===== src/rtl/gtech_cell_bist.sv =====
// Exhaustive 4-input cell tester: walks patterns 0..15 onto A-D, samples Z_IN
// at the end of each hold window and compares against EXP_TT.
module gtech_cell_bist #(
    parameter logic [15:0] EXP_TT = 16'h7770,
    parameter int          SETTLE = 1
) (
    input  logic       CP,
    input  logic       RST,
    input  logic       START,
    input  logic       ABORT,
    input  logic       Z_IN,
    output logic       A,
    output logic       B,
    output logic       C,
    output logic       D,
    output logic       BUSY,
    output logic       DONE,
    output logic       PASS,
    output logic [4:0] ERRCNT,
    output logic [3:0] FAILIDX,
    output logic       FAILV
);

    typedef enum logic [1:0] {S_IDLE, S_RUN, S_DONE} state_t;

    localparam logic [3:0] LAST_HOLD = 4'(SETTLE - 1);

    state_t     state, state_nx;
    logic [3:0] idx;
    logic [3:0] cnt;
    logic [3:0] pat;
    logic       start_run;
    logic       sample;
    logic       mism;
    logic [4:0] errcnt_nx;

    assign {D, C, B, A} = pat;

    // Control strobes and next-state decode
    always_comb begin
        state_nx  = state;
        start_run = 1'b0;
        sample    = 1'b0;
        mism      = 1'b0;
        errcnt_nx = ERRCNT;
        case (state)
            S_IDLE: begin
                if (START) begin
                    start_run = 1'b1;
                    state_nx  = S_RUN;
                end
            end
            S_RUN: begin
                if (ABORT) begin
                    // abort wins over a coincident final sample
                    state_nx = S_IDLE;
                end else if (cnt == LAST_HOLD) begin
                    sample    = 1'b1;
                    mism      = (Z_IN != EXP_TT[idx]);
                    errcnt_nx = ERRCNT + 5'(mism);
                    if (idx == 4'd15) state_nx = S_DONE;
                end
            end
            S_DONE: begin
                if (START) begin
                    start_run = 1'b1;
                    state_nx  = S_RUN;
                end
            end
            default: state_nx = S_IDLE;
        endcase
    end

    // FSM state register
    always_ff @(posedge CP) begin
        if (RST) state <= S_IDLE;
        else     state <= state_nx;
    end

    // Pattern walk, settle timing and result registers
    always_ff @(posedge CP) begin
        if (RST) begin
            idx     <= '0;
            cnt     <= '0;
            pat     <= '0;
            BUSY    <= 1'b0;
            DONE    <= 1'b0;
            PASS    <= 1'b0;
            ERRCNT  <= '0;
            FAILIDX <= '0;
            FAILV   <= 1'b0;
        end else if (start_run) begin
            idx     <= '0;
            cnt     <= '0;
            pat     <= '0;
            BUSY    <= 1'b1;
            DONE    <= 1'b0;
            PASS    <= 1'b0;
            ERRCNT  <= '0;
            FAILIDX <= '0;
            FAILV   <= 1'b0;
        end else if (state == S_RUN) begin
            if (ABORT) begin
                // partial error results are kept for inspection
                idx  <= '0;
                cnt  <= '0;
                pat  <= '0;
                BUSY <= 1'b0;
            end else if (sample) begin
                ERRCNT <= errcnt_nx;
                if (mism && !FAILV) begin
                    FAILIDX <= idx;
                    FAILV   <= 1'b1;
                end
                cnt <= '0;
                if (idx == 4'd15) begin
                    pat  <= '0;
                    BUSY <= 1'b0;
                    DONE <= 1'b1;
                    PASS <= (errcnt_nx == 5'd0);
                end else begin
                    idx <= idx + 4'd1;
                    pat <= idx + 4'd1;
                end
            end else begin
                cnt <= cnt + 4'd1;
            end
        end
    end

endmodule

===== config.mk =====
export PLATFORM = asap7
export DESIGN_NAME = gtech_cell_bist
export DESIGN_NICKNAME = d
export VERILOG_FILES = /design/src/rtl/gtech_cell_bist.sv
export SDC_FILE = /design/constraint.sdc
export NUM_CORES = 1
export LEC_CHECK = 0
export ABC_AREA = 1
export BUFFER_PORTS_ARGS = -buffer_cell BUFx2_ASAP7_75t_R
export CAP_MARGIN = 20
export CORE_MARGIN = 1.5
export CORE_UTILIZATION = 62
export CORNER = BC
export CTS_BUF_LIST = BUFx8_ASAP7_75t_R
export CTS_CLUSTER_SIZE = 8
export DETAILED_ROUTE_END_ITERATION = 6
export PLACE_DENSITY_LB_ADDON = 0.3
export SETUP_SLACK_MARGIN = 2.0
export SYNTH_ARGS = -nofsm -noshare
export SYNTH_HDL_FRONTEND = slang
export SYNTH_SLANG_ARGS = --single-unit

===== constraint.sdc =====
# times in ps, capacitances in fF
create_clock -name CP -period 570 [get_ports CP]
set_input_delay 114 -clock CP [delete_from_list [all_inputs] [get_ports CP]]
set_output_delay 114 -clock CP [all_outputs]
set_load 1 [all_outputs]

==> results.toml, run 1 <==
[status]
status = "completed"

[die]
start_util_pct = 65.5
die_w_um = 8.96
pin_count = 22
core-area_sq_um = 33.7
rows = 21
die_area_sq_um = 80.3
die_h_um = 8.96

[timing]
hold_viol = 0
setup_violations = 0
drv_slew = 0
slew_headroom_pct = 81.1
fin_skew_ps = 1.79
rsz0062_at_grt = "false"
finalCriticalPeriod_ps = 229
tightestPinTransition_ps = 60.4
finalCritPeriodShare_pct = 40.1
setup_tns_ps = 0
fmax_mhz = 4370

[place]
portBuffers = 21
gp_congestion = 0.494
place_area_sq_um = 24.6
dp_hpwl_um = 275

[power]
p_leak_nw = 15.7
ir_worst_vdd_uv = 1830
power_w = 0.000147
power_density_nw_per_um2 = 5830

[critical_path]
worstPathRequired_ps = 456
cp-start-kind = "register"
cp_max_fo = 3
worstSetupPathType = "reg2out"
critical_path.slowest_cell = "DFFHQNx1"
crit_start = "ERRCNT[0]"
crit_end = "ERRCNT[0]"
reg2reg_to = "idx[3]"
r2r_setup_slack_ps = 362
r2r_start = "cnt[0]"
slowest_delay_ps = 41
crit_path_end_kind = "output pin"
crit_arrival_ps = 115
r2r_cells = 9
path_cells = "INVx1 -> BUFx2"

[clock_network]
hold_buffers = 0
cts.htree.levels = 1
cts_tree = "built"
ctsResizeCount = 0
numCtsBuffers = 3
clkTransAtPathRegs_ps = 15
clock_latency_ps = 35
clkSinkCount = 28
root_buffer = "BUFx8"
clk_path_buf_depth = 2
cts_setup_buffers = 0

[routing]
drt-total-wl_um = 336
routed_via_density = 5.95
drc = 0
firstDrtPassIters = 2
wire_per_inst_um = 1.38
ant_nets = 0
vias = 1447
drt_iter0_drc = 33

[finish]
seq_area_sq_um = 8.16
n_fill_cell = 181
fin_nets = 207
final_cell_area_sq_um = 25.2
multi_input_area_sq_um = 11.8
layout-drive-gt1-share_pct = 36.8
antenna_cells = 0
fin_util_pct = 74.8
area_growth_pct = 14.2

[global_route]
grt_usage_pct = 5.64
grt.overflow.total = 0
grt_max_degree = 20
grt_pass1_vias = 1443
grt_pass1_wl_um = 595

[yosys]
netlist_instances = 178
avgSynthCellArea_sq_um = 0.124
syn_area_sq_um = 22.0
synth_cell_types = 27
synth_nets = 183
yosys_warnings = 1
synth-seq-cells = 28
ys_seq_area_share_pct = 37.0

[min_path]
min_path_type = "reg2reg"
hold_path_depth = 3

[flow_run]
cap_violations = 0
==> placed cells by master, fill, tap and decap left out, types with 4 or more instances in the layout <==
cell type | Yosys | layout
AND3x1 | 7 | 7
AO21x1 | 6 | 6
AOI21x1 | 7 | 7
BUFx2 | 1 | 21
DFFHQNx1 | 28 | 28
INVx1 | 34 | 34
NAND2x1 | 18 | 18
NAND2x2 | 4 | 4
NOR2x1 | 13 | 13
NOR2x2 | 5 | 5
NOR3x1 | 4 | 4
OA21x2 | 24 | 24
OAI21x1 | 7 | 7
==> power breakdown <==
part	internal (W)	total (W)	switching [W]
combinational	0.00000846	0.0000202	0.0000118
sequential	0.0000767	0.0000782	0.00000157
clock	0.0000249	0.0000484	0.0000234
total	0.000110	0.000147	0.0000368
==> through the flow <==
step	hold slack, ps	setup slack (ps)	cells
floorplan	44.0	333	178
global placement	43.6	305	239
detailed placement	43.6	305	239
CTS	44.2	341	243
global route	45.5	337	243
finish	43.7	341	243
==> layout make-up <==
cell class | count | area share, %
multi-input cells | 109 | 46.9
flip-flops and latches | 28 | 32.4
inverters | 39 | 7.35
repair buffers | 21 | 6.08
well taps | 42 | 4.86
clock buffers | 3 | 2.08
clock inverters | 1 | 0.290
==> registers in the layout (all words and copies together) (netlist names), named ones only <==
signal	flops
DONE	1
FAILIDX	4
PASS	1
FAILV	1
state	2
idx	4
BUSY	1
cnt	4
pat	4
ERRCNT	5
==> kinds of logic after synthesis <==
| logic type | count (synthesis) | share of synthesized area (%) |
|---|---|---|
| buf+inv | 41 | 9.39 |
| simple gates | 58 | 28.4 |
| xor+xnor | 3 | 2.18 |
| compound gates | 48 | 22.9 |
| flops | 28 | 37.0 |
==> cells in the mapped netlist <==
cell type  instances  area, sq um
INVx1             34         1.49
INVx4              2        0.175
AO21x2             1        0.102
NOR3x2             1        0.292
OR4x1              1        0.102
NAND3x1            1        0.160
XOR2x2             2        0.321
AND2x6             1        0.175
AND2x2             3        0.262
OAI21x1            7        0.816
NAND2x1           18         1.57
AND3x1             7        0.612
BUFx6f             1        0.146
NOR2x2             5        0.729
AOI21x1            7        0.816
INVx3              1       0.0729
XNOR2x2            1        0.160
DFFHQNx1          28         8.16
NAND2x2            4        0.583
OA211x2            2        0.233
INVx2              2        0.117
OA21x2            24         2.45
NOR2x1            13         1.14
NOR3x1             4        0.642
BUFx2              1       0.0729
AO21x1             6        0.525
AO32x1             1        0.117
==> worst max-delay path: cells and delay by family (launching register included) <==
kind | cells | cell delay [ps]
buffers and inverters | 2 | 38
DFF | 1 | 41
==> worst min path at each step <==
stage / start / to / slack, ps
3_5_place_dp: BUSY / BUSY / 44
4_1_cts: BUSY / BUSY / 44
2_1_floorplan: BUSY / BUSY / 44
3_3_place_gp: BUSY / BUSY / 44
6_report: BUSY / BUSY / 44
5_1_grt: BUSY / BUSY / 45
==> layer usage <==
metal	vias up	GRT usage, %	wire length (um)
M7	-	0	0
M6	0	0	0
M5	0	1.62	10
M4	13	2.66	35
M3	70	12.0	161
M2	760	11.1	127
M1	604	-	-
Note: power is estimated with default switching activity, not from simulation.
==> run 2: changes to the inputs <==
--- a/config.mk
+++ b/config.mk
@@ -5,11 +5,11 @@
 export SDC_FILE = /design/constraint.sdc
 export NUM_CORES = 1
 export LEC_CHECK = 0
-export ABC_AREA = 1
+export ABC_AREA = 0
 export BUFFER_PORTS_ARGS = -buffer_cell BUFx2_ASAP7_75t_R
 export CAP_MARGIN = 20
 export CORE_MARGIN = 1.5
-export CORE_UTILIZATION = 62
+export CORE_UTILIZATION = 59
 export CORNER = BC
 export CTS_BUF_LIST = BUFx8_ASAP7_75t_R
 export CTS_CLUSTER_SIZE = 8
==> constraint.sdc (replaced) <==
# times in ps, capacitances in fF
create_clock -name CP -period 240 [get_ports CP]
set_input_delay 48 -clock CP [delete_from_list [all_inputs] [get_ports CP]]
set_output_delay 48 -clock CP [all_outputs]
set_load 1 [all_outputs]
==> run 2 against run 1 <==
  * Utilization down 4.0 points
  * Setup slack got worse by 290 ps
  * Sequential power is 130% higher
  * Worst hold slack got worse by 23 ps
==> results.toml, run 2 <==
[critical_path]
r2r_cells = 5
reg2reg_to = "ERRCNT[4]"
cp_max_fo = 6
r2r_setup_slack_ps = 52
path_buf_inv = 0
cp-start-kind = "register"
path_cells = "AND4x1 -> AND5x2 -> AND3x4 -> XNOR2x2 -> AND2x4"
critical_path.slowest_cell = "DFFHQNx1"
worstSetupPathType = "reg2reg"
cp.depth = 5
crit_arrival_ps = 217
crit_family = "simple AND/OR/NAND/NOR gates"
slowest_delay_ps = 52
worstPathRequired_ps = 269
crit_path_end_kind = "register"
r2r_start = "cnt[1]"

[yosys]
ys_top_cells_by_area = "DFFHQNx1 39%, INVx1 6.0%, OA211x2 5.6%"
synth_comb_area_leader = "simple AND/OR/NAND/NOR gates"
synth-seq-cells = 28
avgSynthCellArea_sq_um = 0.127
synth_adder_area_share_pct = 0
netlist_instances = 165
synthXorXnorAreaFrac_pct = 4.59
synth.most_common_cell = "INVx1"
synth_cell_types = 28
synth_compound_area_share_pct = 22.2
synthSimpleGateAreaFrac_pct = 25.8
synth_top_area_cell = "DFFHQNx1"
synthTopCellsByCount = "29 x INVx1, 28 x DFFHQNx1, 11 x NAND2x1"
syn_area_sq_um = 21.0
ys.flop_type = "DFFHQNx1"
ys_seq_area_share_pct = 38.9
yosys_warnings = 1
synth_top_area_share_pct = 38.9
async_reset_ff_share_pct = 0
synth_nets = 170

[clock_network]
cts_setup_buffers = 0
clkTransAtPathRegs_ps = 13
clock_latency_ps = 35
hold_buffers = 0
clk_path_buf_depth = 2
cts.htree.levels = 1
numCtsBuffers = 3
cts_tree = "built"
clkSinkCount = 28
ctsResizeCount = 0
root_buffer = "BUFx8"

[die]
die_area_sq_um = 80.3
start_util_pct = 62.3
pin_count = 22
rows = 21
core-area_sq_um = 33.7
die_w_um = 8.96
die_h_um = 8.96

[finish]
largest_register = "ERRCNT"
layout-drive-gt1-share_pct = 36.4
antenna_cells = 0
seq_area_sq_um = 8.16
fin_util_pct = 70.8
final_cell_mix = "29 x INVx1, 28 x DFFHQNx1, 21 x BUFx2, 11 x NAND2x1"
fin_nets = 191
layout_commonest_cell = "INVx1"
area_growth_pct = 13.6
n_fill_cell = 182
largest_reg_flops = 5
multi_input_area_sq_um = 11.0

[routing]
routed_via_density = 6.30
wire_per_inst_um = 1.59
vias = 1423
drt-total-wl_um = 360
firstDrtPassIters = 3
drc = 0
ant_nets = 0
drt_iter0_drc = 67

[power]
power_density_nw_per_um2 = 13800
ir_worst_vdd_uv = 4430
p_leak_nw = 15.1

[global_route]
grt.overflow.total = 0
grt_pass1_vias = 1343
grt_usage_pct = 5.80
grt_pass1_wl_um = 597
grt_max_degree = 15

[timing]
tightestPinTransition_ps = 91.5
setup_violations = 0
fin_skew_ps = 1.77
setup_tns_ps = 0
hold_viol = 0
finalCriticalPeriod_ps = 188
drv_slew = 0
fmax_mhz = 5310
rsz0062_at_grt = "false"
slew_headroom_pct = 71.4
finalCritPeriodShare_pct = 78.4

[place]
gp_congestion = 0.489
portBuffers = 21
dp_hpwl_um = 279

[status]
status = "completed"

[min_path]
hold_path_depth = 2
min_to = "state[0]"
min_path_type = "in2reg"
worstHoldStart = "RST"

[flow_run]
cap_violations = 0
-- run 2: worst max-delay path by stage --
stage / from / endpoint / slack [ps]
floorplan: cnt[1] / ERRCNT[4] / 45
global placement: ABORT / ERRCNT[4] / 34
detailed placement: ABORT / ERRCNT[4] / 30
CTS: cnt[1] / ERRCNT[4] / 52
global route: cnt[1] / ERRCNT[4] / 48
finish: cnt[1] / ERRCNT[4] / 52
-- run 2: worst register-to-register path, stage by stage, from the launching register on --
cell      delay, ps
DFFHQNx1         52
AND4x1           33
AND5x2           38
AND3x4           24
XNOR2x2          22
AND2x4           14
-- run 2: final cells by class --
cell class	instances	area share, %
Clock buffer	3	2.20
Inverter	29	5.32
Multi-Input combinational cell	102	46.3
Sequential cell	28	34.3
Tap cell	42	5.14
Timing Repair Buffer	22	6.79
-- run 2: power by group --
group | internal, W | switching [W] | total (W)
Combinational | 0.0000161 | 0.0000217 | 0.0000379
Clock | 0.0000571 | 0.0000512 | 0.000108
Sequential | 0.000180 | 0.00000299 | 0.000183
-- run 2: layer usage --
layer  routed length [um]  part of all wire (%)  GRT usage, %
M6                      0                     0             0
M5                      7                   1.9          1.30
M7                      0                     0             0
M2                    137                    38          11.6
M4                     31                   8.6          2.45
M3                    184                    51          12.7
-- run 2: kinds of logic (layout without fill, tap and decap cells) --
group | count (synthesis) | in the layout
XOR/XNOR | 6 | 6
AND/OR/NAND/NOR | 55 | 55
AO/OA/AOI/OAI | 41 | 41
flip-flops | 28 | 28
buffers and inverters | 35 | 54
-- run 2: stage by stage --
| step | area, sq um | hold slack (ps) | instances | power (W) | setup slack [ps] |
|---|---|---|---|---|---|
| after global placement | 23.3 | 36.4 | 223 | 0.000227 | 34.2 |
| final | 23.8 | 21.1 | 226 | 0.000330 | 51.7 |
| after CTS | 23.8 | 21.4 | 226 | 0.000331 | 52.4 |
| after global routing | 23.8 | 20.6 | 226 | 0.000337 | 48.0 |
| after detailed placement | 23.3 | 36.6 | 223 | 0.000227 | 29.6 |
| after floorplan | 21.0 | 35.4 | 165 | 0.000220 | 44.8 |
